File: config.mk
export PLATFORM = ihp-sg13g2
export DESIGN_NAME = control_unit
export DESIGN_NICKNAME = d
export VERILOG_FILES = /design/src/rtl/control_unit.sv
export SDC_FILE = /design/constraint.sdc
export NUM_CORES = 1
export LEC_CHECK = 0
export BUFFER_PORTS_ARGS = -buffer_cell sg13g2_buf_4
export CELL_PAD_IN_SITES_DETAIL_PLACEMENT = 0
export CELL_PAD_IN_SITES_GLOBAL_PLACEMENT = 1
export CORE_AREA = 22 22 102 105
export CTS_CLUSTER_DIAMETER = 200
export CTS_CLUSTER_SIZE = 4
export DETAILED_ROUTE_END_ITERATION = 16
export DIE_AREA = 0 0 124 127
export PLACE_DENSITY_LB_ADDON = 0.08
export SYNTH_ARGS = -nofsm -noshare
export SYNTH_HDL_FRONTEND = slang
export SYNTH_SLANG_ARGS = --single-unit
File: constraint.sdc
create_clock -name clk -period 1 [get_ports clk]
set_input_delay 0.15 -clock clk [delete_from_list [all_inputs] [get_ports clk]]
set_output_delay 0.15 -clock clk [all_outputs]
set_load 0.02 [all_outputs]
File: src/rtl/control_unit.sv
// Multicycle control FSM: walks fetch/decode/execute/writeback and drives the datapath
// control lines as a pure function of the current state and the held instruction.
module control_unit (
  input  logic        clk,
  input  logic        reset,
  input  logic [31:0] instruction_in,
  input  logic        alu_zero,
  input  logic        alu_equal,
  input  logic        alu_greater,
  input  logic        alu_less,
  output logic        PCWrite,
  output logic        PCWriteCond,
  output logic        PCWriteState,
  output logic        PCSource,
  output logic [1:0]  ALUSrcA,
  output logic [1:0]  ALUSrcB,
  output logic [3:0]  ALUOp,
  output logic        LoadAOut,
  output logic        RegWrite,
  output logic        LoadRegA,
  output logic        LoadRegB,
  output logic [1:0]  MemToReg,
  output logic        DMemOp,
  output logic        LoadMDR,
  output logic [1:0]  LoadSplice,
  output logic [1:0]  StoreSplice,
  output logic        IMemRead,
  output logic        IRWrite,
  output logic        EPCWrite,
  output logic        CauseWrite,
  output logic        IntCause,
  output logic        halted
);

  localparam logic [3:0] OpAdd = 4'b0001;
  localparam logic [3:0] OpSub = 4'b0010;
  localparam logic [3:0] OpAnd = 4'b0011;
  localparam logic [3:0] OpOr  = 4'b0100;
  localparam logic [3:0] OpXor = 4'b0101;

  typedef enum logic [4:0] {
    StFetch, StIrLoad, StDecode, StExecR, StExecI, StExecLui, StWbAlu, StMemAddr,
    StMemRead, StMemWait, StWbMem, StMemWrite, StBranch, StJalLink, StJalWb, StPcInc,
    StExc, StHalt
  } state_e;

  state_e state_q, state_d;

  logic [6:0] opcode;
  logic [2:0] funct3;
  logic [6:0] funct7;
  assign opcode = instruction_in[6:0];
  assign funct3 = instruction_in[14:12];
  assign funct7 = instruction_in[31:25];

  // Register/immediate fields belong to the datapath; alu_zero has no consumer here.
  logic unused_inputs;
  assign unused_inputs = ^{alu_zero, instruction_in[24:15], instruction_in[11:7]};

  logic [3:0] r_op;
  logic       r_ok;
  always_comb begin
    r_op = OpAdd;
    r_ok = 1'b1;
    case (funct3)
      3'b000: begin
        if (funct7 == 7'b0000000)      r_op = OpAdd;
        else if (funct7 == 7'b0100000) r_op = OpSub;
        else                           r_ok = 1'b0;
      end
      3'b111:  r_op = OpAnd;
      3'b110:  r_op = OpOr;
      3'b100:  r_op = OpXor;
      default: r_ok = 1'b0;
    endcase
  end

  logic taken, br_ok;
  always_comb begin
    taken = 1'b0;
    br_ok = 1'b1;
    case (funct3)
      3'b000:  taken = alu_equal;
      3'b001:  taken = ~alu_equal;
      3'b100:  taken = alu_less;
      3'b101:  taken = alu_greater | alu_equal;
      default: br_ok = 1'b0;
    endcase
  end

  // Access size: double/word/half/byte map to 00/01/10/11; funct3[2] set is illegal.
  logic [1:0] splice;
  logic       size_ok;
  assign splice  = 2'd3 - funct3[1:0];
  assign size_ok = ~funct3[2];

  logic pc_write, pc_write_cond, reg_write, dmem_op, ir_write, epc_write, cause_write;

  always_comb begin
    state_d       = state_q;
    pc_write      = 1'b0;
    pc_write_cond = 1'b0;
    reg_write     = 1'b0;
    dmem_op       = 1'b0;
    ir_write      = 1'b0;
    epc_write     = 1'b0;
    cause_write   = 1'b0;
    PCSource      = 1'b0;
    ALUSrcA       = 2'b00;
    ALUSrcB       = 2'b00;
    ALUOp         = 4'b0000;
    LoadAOut      = 1'b0;
    LoadRegA      = 1'b0;
    LoadRegB      = 1'b0;
    MemToReg      = 2'b00;
    LoadMDR       = 1'b0;
    LoadSplice    = 2'b00;
    StoreSplice   = 2'b00;
    IMemRead      = 1'b0;
    IntCause      = 1'b0;
    halted        = 1'b0;
    case (state_q)
      StFetch: begin
        IMemRead = 1'b1;
        state_d  = StIrLoad;
      end
      StIrLoad: begin
        ir_write = 1'b1;
        state_d  = StDecode;
      end
      StDecode: begin
        // Branch target PC+imm is parked in ALUOut while the opcode is dispatched.
        LoadRegA = 1'b1;
        LoadRegB = 1'b1;
        LoadAOut = 1'b1;
        ALUSrcB  = 2'b10;
        ALUOp    = OpAdd;
        case (opcode)
          7'b0110011:             state_d = StExecR;
          7'b0010011:             state_d = StExecI;
          7'b0110111:             state_d = StExecLui;
          7'b0000011, 7'b0100011: state_d = size_ok ? StMemAddr : StExc;
          7'b1100011:             state_d = StBranch;
          7'b1101111:             state_d = StJalLink;
          7'b1110011:             state_d = StHalt;
          default:                state_d = StExc;
        endcase
      end
      StExecR: begin
        if (r_ok) begin
          ALUSrcA  = 2'b01;
          ALUOp    = r_op;
          LoadAOut = 1'b1;
        end
        state_d = r_ok ? StWbAlu : StExc;
      end
      StExecI: begin
        if (funct3 == 3'b000) begin
          ALUSrcA  = 2'b01;
          ALUSrcB  = 2'b10;
          ALUOp    = OpAdd;
          LoadAOut = 1'b1;
        end
        state_d = (funct3 == 3'b000) ? StWbAlu : StExc;
      end
      StExecLui: begin
        ALUSrcA  = 2'b10;
        ALUSrcB  = 2'b10;
        ALUOp    = OpAdd;
        LoadAOut = 1'b1;
        state_d  = StWbAlu;
      end
      StWbAlu: begin
        reg_write = 1'b1;
        state_d   = StPcInc;
      end
      StMemAddr: begin
        ALUSrcA  = 2'b01;
        ALUSrcB  = 2'b10;
        ALUOp    = OpAdd;
        LoadAOut = 1'b1;
        state_d  = (opcode == 7'b0100011) ? StMemWrite : StMemRead;
      end
      StMemRead: state_d = StMemWait;
      StMemWait: begin
        LoadMDR = 1'b1;
        state_d = StWbMem;
      end
      StWbMem: begin
        reg_write  = 1'b1;
        MemToReg   = 2'b01;
        LoadSplice = splice;
        state_d    = StPcInc;
      end
      StMemWrite: begin
        dmem_op     = 1'b1;
        StoreSplice = splice;
        state_d     = StPcInc;
      end
      StBranch: begin
        ALUSrcA       = 2'b01;
        ALUOp         = OpSub;
        pc_write_cond = 1'b1;
        PCSource      = 1'b1;
        if (!br_ok)     state_d = StExc;
        else if (taken) state_d = StFetch;
        else            state_d = StPcInc;
      end
      StJalLink, StPcInc: begin
        ALUSrcB  = 2'b01;
        ALUOp    = OpAdd;
        pc_write = 1'b1;
        state_d  = (state_q == StJalLink) ? StJalWb : StFetch;
      end
      StJalWb: begin
        reg_write = 1'b1;
        MemToReg  = 2'b10;
        PCSource  = 1'b1;
        pc_write  = 1'b1;
        state_d   = StFetch;
      end
      StExc: begin
        epc_write   = 1'b1;
        cause_write = 1'b1;
        state_d     = StHalt;
      end
      StHalt:  halted  = 1'b1;
      default: state_d = StFetch;
    endcase
  end

  // Architectural side effects are suppressed for the whole cycle reset is high.
  assign PCWrite      = pc_write & ~reset;
  assign PCWriteCond  = pc_write_cond & ~reset;
  assign PCWriteState = (pc_write | (pc_write_cond & taken)) & ~reset;
  assign RegWrite     = reg_write & ~reset;
  assign DMemOp       = dmem_op & ~reset;
  assign IRWrite      = ir_write & ~reset;
  assign EPCWrite     = epc_write & ~reset;
  assign CauseWrite   = cause_write & ~reset;

  always_ff @(posedge clk) begin
    if (reset) state_q <= StFetch;
    else       state_q <= state_d;
  end

endmodule

==> results of run 1 <==
==> power by group through the flow <==
| stage | Sequential, mW | Clock [mW] | Combinational, mW |
|---|---|---|---|
| after floorplan | 0.309 | 0 | 0.285 |
| after global placement | 0.325 | 0 | 0.515 |
| after detailed placement | 0.325 | 0 | 0.517 |
| after CTS | 0.329 | 0.163 | 0.650 |
| after global routing | 0.332 | 0.173 | 0.741 |
| final | 0.329 | 0.162 | 0.685 |
==> timing repair <==
action	in CTS	in global routing
setup endpoints to repair	33	33
setup buffers	18	4
pin swaps	23	11
gates resized for setup	44	22
==> cells in the final DEF, fill, tap and decap left out, types with 3 or more instances in the layout <==
cell | synthesis | layout
nor4_2 | 2 | 8
and3_1 | 3 | 3
nand4_1 | 5 | 5
a21oi_1 | 11 | 10
buf_1 | 8 | 53
a22oi_1 | 6 | 6
nor3_1 | 12 | 5
inv_1 | 5 | 4
nor2_2 | 1 | 10
nand2_2 | 1 | 5
o21ai_1 | 11 | 11
or2_1 | 8 | 8
nand2_1 | 10 | 6
nor4_1 | 9 | 3
buf_8 | 0 | 13
nand2b_1 | 12 | 10
nor2_1 | 25 | 16
and2_1 | 5 | 4
buf_4 | 1 | 47
nand3_1 | 5 | 5
tiehi | 1 | 5
buf_2 | 6 | 13
nor3_2 | 1 | 8
dfrbpq_2 | 0 | 5
==> routing by layer <==
layer   wire [µm]  share of wire [%]
Metal5          0                  0
Metal4         76                1.3
Metal3       2450                 40
Metal2       3550                 58
==> per-stage QoR <==
stage / utilization, % / area, µm² / cells / setup TNS, ns / hold WS [ns]
6_report: 51.8 / 3280 / 278 / -3.04 / 0.312
5_1_grt: 51.8 / 3280 / 278 / -5.04 / 0.333
4_1_cts: 49.9 / 3160 / 276 / -2.79 / 0.315
3_5_place_dp: 43.5 / 2750 / 257 / -0.825 / 0.457
3_3_place_gp: 43.5 / 2750 / 257 / -0.638 / 0.458
2_1_floorplan: - / 1730 / 166 / -0.211 / 0.356
==> kinds of logic after synthesis <==
kind of cell / Yosys count
AND/OR/NAND/NOR: 103
AO/OA/AOI/OAI: 29
buffers and inverters: 20
flip-flops: 5
XOR/XNOR: 2
other: 2
==> worst min-delay path: cells and delay by family <==
kind	cells	cell delay (ns)
compound gates	1	0.04
buf+inv	2	0.23
==> how the worst max path moves through the flow <==
stage,startpoint,to,slack [ns],cells after the start
2_1_floorplan,state_q[1]$_SDFFE_PP0N_,ALUOp[0],-0.07,6
3_3_place_gp,instruction_in[12],ALUOp[0],-0.07,7
3_5_place_dp,instruction_in[12],ALUOp[0],-0.09,7
4_1_cts,state_q[4]$_SDFFE_PP0N_,ALUOp[0],-0.17,7
5_1_grt,state_q[1]$_SDFFE_PP0N_,ALUOp[0],-0.26,6
6_report,state_q[4]$_SDFFE_PP0N_,ALUSrcB[1],-0.17,6
==> area by class of cell <==
class | instances | area (µm²) | area share (%)
multi-input cells | 134 | 1440 | 44.1
clock buffers | 3 | 43.5 | 1.33
flip-flops and latches | 5 | 254 | 7.75
repair buffers | 123 | 1450 | 44.2
inverters | 5 | 30.8 | 0.941
clock inverters | 1 | 5.44 | 0.166
tie cells | 7 | 50.8 | 1.55
==> run_results.csv, run 1 <==
group,metric,value,unit
outcome,outcome,"finished with violations",
outcome,failed_checks,"negative setup slack",
routing,detail-route-antenna-nets,0,
global_routing,top_usage_layer,"Metal2",
floorplanning,die-area,15700,µm²
yosys,yosys-top-cells-count,"nor2_1 (25), nand2b_1 (12), nor3_1 (12), a21oi_1 (11), o21ai_1 (11)",
floorplanning,die_x,124,µm
routing,drc,0,
routing,num_vias,1453,
pwr,p_total,1.18,mW
timing,hold_viol,0,
yosys,synth_top_cell_by_area,"dfrbpq_1",
pwr,switching_power,388,µW
pwr,ir_worst_vdd,0.00320,V
yosys,synth_ff_type,"dfrbpq_1",
timing,maxSlewViolCount,0,
yosys,avgSynthCellArea,10.4,µm²
pwr,pwr-share-clk,13.8,%
routing,vias_per_cell,5.23,
cts,cts_made_buffers,3,
critical_path,crit_path_end_kind,"output pin",
final_layout,largest-register,"state_q",
final_layout,largest_reg_flops,5,
critical_path,crit_fanout,6,
global_routing,gr-usage-metal4,0,%
critical_path,r2r_end,"state_q[2]$_SDFFE_PP0N_",
cts,clock_latency,0.15,ns
final_layout,nets,317,
routing,routed_wl,6.08,mm
critical_path,cp_common_cell,"or2_1",
pwr,power_density,359,nW/µm²
yosys,synth_comb_area_leader,"simple AND/OR/NAND/NOR gates",
critical_path,critical_path_class,"flip-flop to output pin",
timing,post-route-period-util,117,%
timing,fanout_violations,0,
global_routing,overflow,0,
timing,slew_headroom,90.9,%
placement,hpwlAfterDp,4.96,mm
global_routing,use_metal2,14.3,%
placement,port-buffer-count,49,
timing,finalCriticalPeriod,1.17,ns
yosys,synth_xor_area_share,1.74,%
timing,worst_slack,-0.169,ns
critical_path,path_buf_inv,3,
cts,clock_tree.buffer_depth,2,
yosys,synth_seq_area_share,14.6,%
min_path,worstHoldEndpoint,"state_q[0]$_SDFFE_PP0N_",
final_layout,drive_above_1_share,42.4,%
critical_path,cp_slowest_cell,"dfrbpq_2",
min_path,hold_path_class,"input pin to flip-flop",
critical_path,worst-endpoint-arrival,1.02,ns
pwr,p_int,787,µW
yosys,yosysMostFrequentCell,"nor2_1",
min_path,hold_start,"reset",
yosys,synth_top_area_share,14.6,%
yosys,synthMuxAreaShare,0,%
cts,clk_pin_slew_worst_paths,0.03,ns
flow_run,cap_viol_max_count,0,
final_layout,reg_top3,"state_q: 5 flops",
critical_path,crit_chain,"or2_1, or2_1, o21ai_1, buf_1, buf_2, buf_8",
cts,cts_max_level,1,
min_path,hold_path_depth,3,
global_routing,grt_pass1_vias,1535,
critical_path,rrSetupSlack,-0.10,ns
pwr,p_leak,212,nW
floorplanning,start_util,26.4,%
yosys,netlist_instances,161,
final_layout,area_growth,95.9,%
routing,wl_per_cell,21.9,µm
cts,cts_tree,"done",
timing,rsz0062_at_grt,"yes",
placement,gp_congestion,0.521,
final_layout,antenna_cells,0,
yosys,yosysWarnings,1,
yosys,synthSimpleGateAreaFrac,56.8,%
cts,root_buffer,"buf_4",
critical_path,start_kind,"flip-flop",
yosys,ys_types,30,
timing,clock_skew,0.00243,ns
floorplanning,die_y,127,µm
yosys,syn_area,1670,µm²
pwr,p_comb_share,58.2,%
timing,fmax,855,MHz
yosys,ys_seq_elements,5,
pwr,sw_frac_of_total,33.0,%
global_routing,grt_max_degree,8,
critical_path,cpLargestDelayFamily,"buffers and inverters",
final_layout,nFillCells,407,
global_routing,grt_pass1_wl,9.55,mm
global_routing,grt_util_metal3,7.46,%
global_routing,antenna_found_initial,0,
timing,setup_viol,32,
routing,dr.pass1.iters,4,
placement,pre_cts_ws,-0.0893,ns
pwr,p_seq_share,28.0,%
floorplanning,fp-row-count,21,
yosys,synth_area_leaders,"dfrbpq_1 (15%), nor2_1 (11%), nand2b_1 (6.5%)",
routing,drt_iter0_markers,57,
critical_path,slowest_delay,0.21,ns
cts,clock_sinks,5,
cts,holdBufCountCts,0,
floorplanning,nWellTaps,0,
critical_path,worstRegToRegCells,8,
yosys,synth_compound_area_share,16.7,%
timing,tightest_slew,0.227,ns
critical_path,rr_startpoint,"state_q[1]$_SDFFE_PP0N_",
floorplanning,io_pins,68,
critical_path,cp.required,0.85,ns
global_routing,grt_use_total,5.20,%
floorplanning,core_area,6330,µm²
Power figures use the tool's default switching activity.
==> inputs of run 2 (changes only) <==
- GPL_TIMING_DRIVEN: default -> 0
==> run_results.csv, run 2 (synthesized netlist as in run 1, its figures left out) <==
group,metric,value,unit
pwr,p_seq_share,24.5,%
timing,finalCriticalPeriod,1.28,ns
global_routing,grt_pass1_wl,10.3,mm
final_layout,antenna_cells,0,
final_layout,nets,317,
timing,post-route-period-util,128,%
global_routing,grt_use_total,5.69,%
global_routing,grt_pass1_vias,1563,
final_layout,postLayoutCoreUtil,56.9,%
global_routing,grt_max_degree,9,
final_layout,final_common_cell,"buf_1",
outcome,failed_checks,"negative setup slack",
final_layout,layout_common_cells,"buf_1 (45), buf_4 (40), buf_8 (22)",
timing,fanout_violations,0,
routing,drc,0,
pwr,sw_frac_of_total,34.1,%
routing,drt_iter0_markers,77,
final_layout,reg_top3,"state_q: 5 flops",
timing,clock_skew,0.00445,ns
timing,whs,0.156,ns
min_path,hold_path_class,"input pin to flip-flop",
final_layout,multi_input_area,1520,µm²
cts,clock_tree.buffer_depth,2,
pwr,power_density,362,nW/µm²
placement,pre_cts_ws,-0.345,ns
cts,holdBufCountCts,0,
routing,wl_per_cell,25.0,µm
floorplanning,io_pins,68,
critical_path,cp.required,0.85,ns
final_layout,fin_cells,278,
critical_path,start_kind,"flip-flop",
timing,setup_viol,32,
placement,place_inst,221,
final_layout,largest-register,"state_q",
floorplanning,fp-row-count,21,
floorplanning,die_x,124,µm
floorplanning,core_area,6330,µm²
cts,root_buffer,"buf_4",
final_layout,area_growth,115,%
pwr,ir_worst_vdd,0.00668,V
final_layout,largest_reg_flops,5,
timing,hold_viol,0,
timing,tightest_slew,0.277,ns
pwr,pwr-share-clk,12.9,%
pwr,p_leak,207,nW
cts,clock_latency,0.16,ns
placement,gp_congestion,0.524,
critical_path,crit_path_end_kind,"output pin",
pwr,p_comb_share,62.6,%
global_routing,antenna_found_initial,0,
pwr,switching_power,445,µW
final_layout,drive_above_1_share,49.6,%
timing,rsz0062_at_grt,"yes",
timing,worst_slack,-0.278,ns
cts,clock_sinks,5,
routing,routed_wl,6.94,mm
timing,finalSetupTns,-3.69,ns
placement,hpwlAfterDp,4.80,mm
critical_path,crit_fanout,8,
critical_path,worst-endpoint-arrival,1.13,ns
floorplanning,start_util,26.4,%
final_layout,seqCellArea,252,µm²
cts,clk_pin_slew_worst_paths,0.03,ns
global_routing,overflow,0,
flow_run,cap_viol_max_count,0,
cts,cts_tree,"done",
routing,dr.pass1.iters,4,
critical_path,critical_path_class,"flip-flop to output pin",
cts,cts_made_buffers,3,
pwr,p_int,859,µW
floorplanning,die_y,127,µm
timing,maxSlewViolCount,0,
placement,port-buffer-count,45,
final_layout,nFillCells,367,
timing,fmax,782,MHz
floorplanning,nWellTaps,0,
routing,detail-route-antenna-nets,0,
floorplanning,die-area,15700,µm²
routing,vias_per_cell,5.60,
cts,cts_max_level,1,
outcome,outcome,"finished with violations",
timing,slew_headroom,89.0,%
routing,num_vias,1557,
## run 2: changes by cell type in the layout (fill, tap and decap cells not counted), moves of 4 or more
cell	previous run	this run
a21oi_2	2	6
buf_16	0	4
nor2_1	16	12
buf_4	47	40
buf_1	53	45
a21oi_1	10	6
buf_8	13	22
nor2_2	10	14
## run 2: cell type report
cell class / instances / share of cell area [%]
inverter: 5 / 0.907
clock buffer: 3 / 1.21
tie: 7 / 1.41
sequential: 5 / 7.00
timing repair buffer: 109 / 41.7
buffer: 14 / 5.49
clock inverter: 1 / 0.151
multi-input combinational: 134 / 42.1
## run 2: worst max-delay path, stage by stage, from the launching register on
cell and delay, ns:
dfrbpq_2 0.21, buf_8 0.09, buf_16 0.08, nor2_2 0.07, nand4_1 0.17, o21ai_1 0.12
buf_1 0.11, buf_2 0.07, buf_8 0.07
## run 2: through the flow
| stage | power (mW) | area, µm² |
|---|---|---|
| after floorplan | 0.593 | 1730 |
| after global placement | 0.780 | 2390 |
| after detailed placement | 0.795 | 2460 |
| after CTS | 1.19 | 3360 |
| after global routing | 1.37 | 3600 |
| final | 1.30 | 3600 |
## run 2: timing repair
action,CTS,global route
setup endpoints to repair,33,33
gates resized for setup,78,32
setup buffers,42,18
gates cloned,0,0
pin swaps,17,22
## run 2: routing by layer
metal,vias up,wire length [µm],track usage [%]
Metal2,695,3630,15.5
Metal3,75,2820,8.11
Metal4,0,494,0.244
Metal1,787,-,-
Metal5,-,0,0
## run 2: path summary, 6_finish.rpt
| check | from | slack (ns) | depth (start not counted) | to |
|---|---|---|---|---|
| max reg2reg | state_q[1]$_SDFFE_PP0N_ | -0.13 | 9 | state_q[0]$_SDFFE_PP0N_ |
| min reg2reg | state_q[4]$_SDFFE_PP0N_ | 0.59 | 5 | state_q[0]$_SDFFE_PP0N_ |
| max | state_q[3]$_SDFFE_PP0N_ | -0.28 | 8 | ALUSrcB[1] |
| min | reset | 0.16 | 2 | state_q[0]$_SDFFE_PP0N_ |
## run 2: power by group through the flow
stage / logic (mW) / clock network (mW) / registers, mW
after global placement: 0.470 / 0 / 0.310
after global routing: 0.868 / 0.180 / 0.322
after detailed placement: 0.485 / 0 / 0.310
after CTS: 0.707 / 0.166 / 0.317
final: 0.816 / 0.168 / 0.320
after floorplan: 0.285 / 0 / 0.309
==> inputs of run 3 (changes only) <==
- CAP_MARGIN: default -> 10
- CORE_AREA: 22 22 102 105 -> 22 22 99 109
- DIE_AREA: 0 0 124 127 -> 0 0 121 131
- REMOVE_ABC_BUFFERS: default -> 1
==> run_results.csv, run 3 (synthesized netlist as in run 1, its figures left out) <==
group,metric,value,unit
outcome,outcome,"finished with violations",
outcome,failed_checks,"negative setup slack",
final_layout,final_common_cell,"buf_1",
timing,finalCriticalPeriod,1.27,ns
critical_path,worst-endpoint-arrival,1.12,ns
placement,gp_congestion,0.544,
final_layout,layout_common_cells,"buf_1 (48), buf_4 (43), buf_8 (22)",
global_routing,grt_util_metal3,7.95,%
final_layout,nFillCells,395,
final_layout,multi_input_area,1450,µm²
pwr,p_seq_share,24.9,%
cts,clk_pin_slew_worst_paths,0.03,ns
cts,cts_max_level,1,
timing,worst_slack,-0.274,ns
routing,wl_per_cell,23.4,µm
routing,num_vias,1494,
timing,finalSetupTns,-4.83,ns
final_layout,antenna_cells,0,
final_layout,seqCellArea,254,µm²
final_layout,nets,316,
critical_path,slowest_delay,0.20,ns
timing,hold_viol,0,
global_routing,antenna_found_initial,0,
floorplanning,io_pins,68,
timing,tightest_slew,0.310,ns
cts,clock_tree.buffer_depth,2,
timing,fanout_violations,0,
timing,post-route-period-util,127,%
pwr,power_density,376,nW/µm²
final_layout,largest-register,"state_q",
global_routing,gr-usage-metal4,0.265,%
cts,clock_sinks,5,
final_layout,largest_reg_flops,5,
floorplanning,core_area,6390,µm²
floorplanning,fp-row-count,22,
routing,drc,0,
global_routing,overflow,0,
pwr,sw_frac_of_total,33.3,%
timing,rsz0062_at_grt,"yes",
routing,drt_iter0_markers,58,
placement,port-buffer-count,49,
critical_path,start_kind,"flip-flop",
routing,vias_per_cell,5.39,
critical_path,cp_slowest_cell,"dfrbpq_2",
min_path,hold_path_class,"input pin to flip-flop",
critical_path,cp.required,0.85,ns
global_routing,grt_pass1_wl,9.68,mm
cts,holdBufCountCts,0,
critical_path,crit_path_end_kind,"output pin",
cts,clock_latency,0.16,ns
critical_path,crit_fanout,6,
routing,detail-route-antenna-nets,0,
cts,cts_tree,"done",
placement,hpwlAfterDp,4.76,mm
global_routing,use_metal2,14.2,%
cts,cts_made_buffers,3,
floorplanning,die_x,121,µm
global_routing,grt_max_degree,9,
final_layout,reg_top3,"state_q: 5 flops",
pwr,switching_power,430,µW
pwr,p_int,860,µW
pwr,ir_worst_vdd,0.00148,V
floorplanning,nWellTaps,0,
timing,slew_headroom,87.6,%
timing,maxSlewViolCount,0,
timing,fmax,785,MHz
global_routing,grt_use_total,5.42,%
cts,root_buffer,"buf_4",
timing,setup_viol,31,
pwr,p_comb_share,61.8,%
pwr,p_total,1.29,mW
critical_path,critical_path_class,"flip-flop to output pin",
pwr,p_leak,213,nW
critical_path,crit_chain,"buf_8, buf_16, buf_1, nand4_1, nor2_2, buf_1, or2_1, buf_8",
timing,clock_skew,0.00107,ns
global_routing,grt_pass1_vias,1505,
floorplanning,die-area,15900,µm²
routing,dr.pass1.iters,4,
pwr,pwr-share-clk,13.3,%
flow_run,cap_viol_max_count,0,
final_layout,area_growth,105,%
routing,routed_wl,6.49,mm
floorplanning,start_util,26.2,%
global_routing,top_usage_layer,"Metal2",
final_layout,drive_above_1_share,44.4,%
floorplanning,die_y,131,µm
placement,pre_cts_ws,-0.478,ns
[run 3: cell count changes in the layout (fill, tap and decap cells not counted), sizes merged]
cell,delta
buf,-1
[run 3: per-stage QoR]
step / hold WS, ns / utilization (%) / instance area (µm²) / std cells
detailed placement: 0.485 / 37.5 / 2400 / 214
global route: 0.335 / 53.7 / 3430 / 277
finish: 0.310 / 53.7 / 3430 / 277
floorplan: 0.203 / - / 1580 / 151
CTS: 0.326 / 47.9 / 3060 / 258
global placement: 0.341 / 35.9 / 2290 / 200
[run 3: final timing paths]
kind	startpoint	end	slack (ns)	depth (start not counted)
worst max-delay path	state_q[0]$_SDFFE_PP0N_	ALUSrcA[0]	-0.27	8
worst min-delay path	instruction_in[3]	state_q[2]$_SDFFE_PP0N_	0.31	4
worst max register to register	state_q[1]$_SDFFE_PP0N_	state_q[0]$_SDFFE_PP0N_	-0.18	10
worst min register to register	state_q[3]$_SDFFE_PP0N_	state_q[4]$_SDFFE_PP0N_	0.53	4
[run 3: timing repair]
item / in CTS / in global routing
pin swaps: 21 / 21
setup buffers: 45 / 21
endpoints found under the setup margin: 33 / 33
resized for setup: 52 / 40
cloned: 0 / 0
[run 3: critical path, delay by kind of cell, from the launching register on]
kind                   cells  cell delay [ns]
flip-flops                 1             0.20
buffers and inverters      5             0.41
AND/OR/NAND/NOR            3             0.36
[run 3: layer usage]
metal / part of all wire, % / wire length [µm] / vias to the layer above
Metal5: 0 / 0 / -
Metal4: 1.9 / 124 / 0
Metal3: 42 / 2710 / 26
Metal2: 56 / 3660 / 685
Metal1: - / - / 783
[run 3: final cells by class]
class / count / share of cell area [%]
clock buffer: 3 / 1.27
tie: 7 / 1.48
clock inverter: 1 / 0.159
inverter: 5 / 1.01
multi-input combinational: 134 / 42.2
sequential: 5 / 7.41
timing repair buffer: 122 / 46.5
[run 3: power groups by stage]
stage / Combinational, mW / Sequential [mW] / Clock (mW)
after detailed placement: 0.461 / 0.314 / 0
after CTS: 0.652 / 0.319 / 0.174
after floorplan: 0.215 / 0.337 / 0
after global routing: 0.846 / 0.322 / 0.188
after global placement: 0.392 / 0.354 / 0
final: 0.797 / 0.322 / 0.172
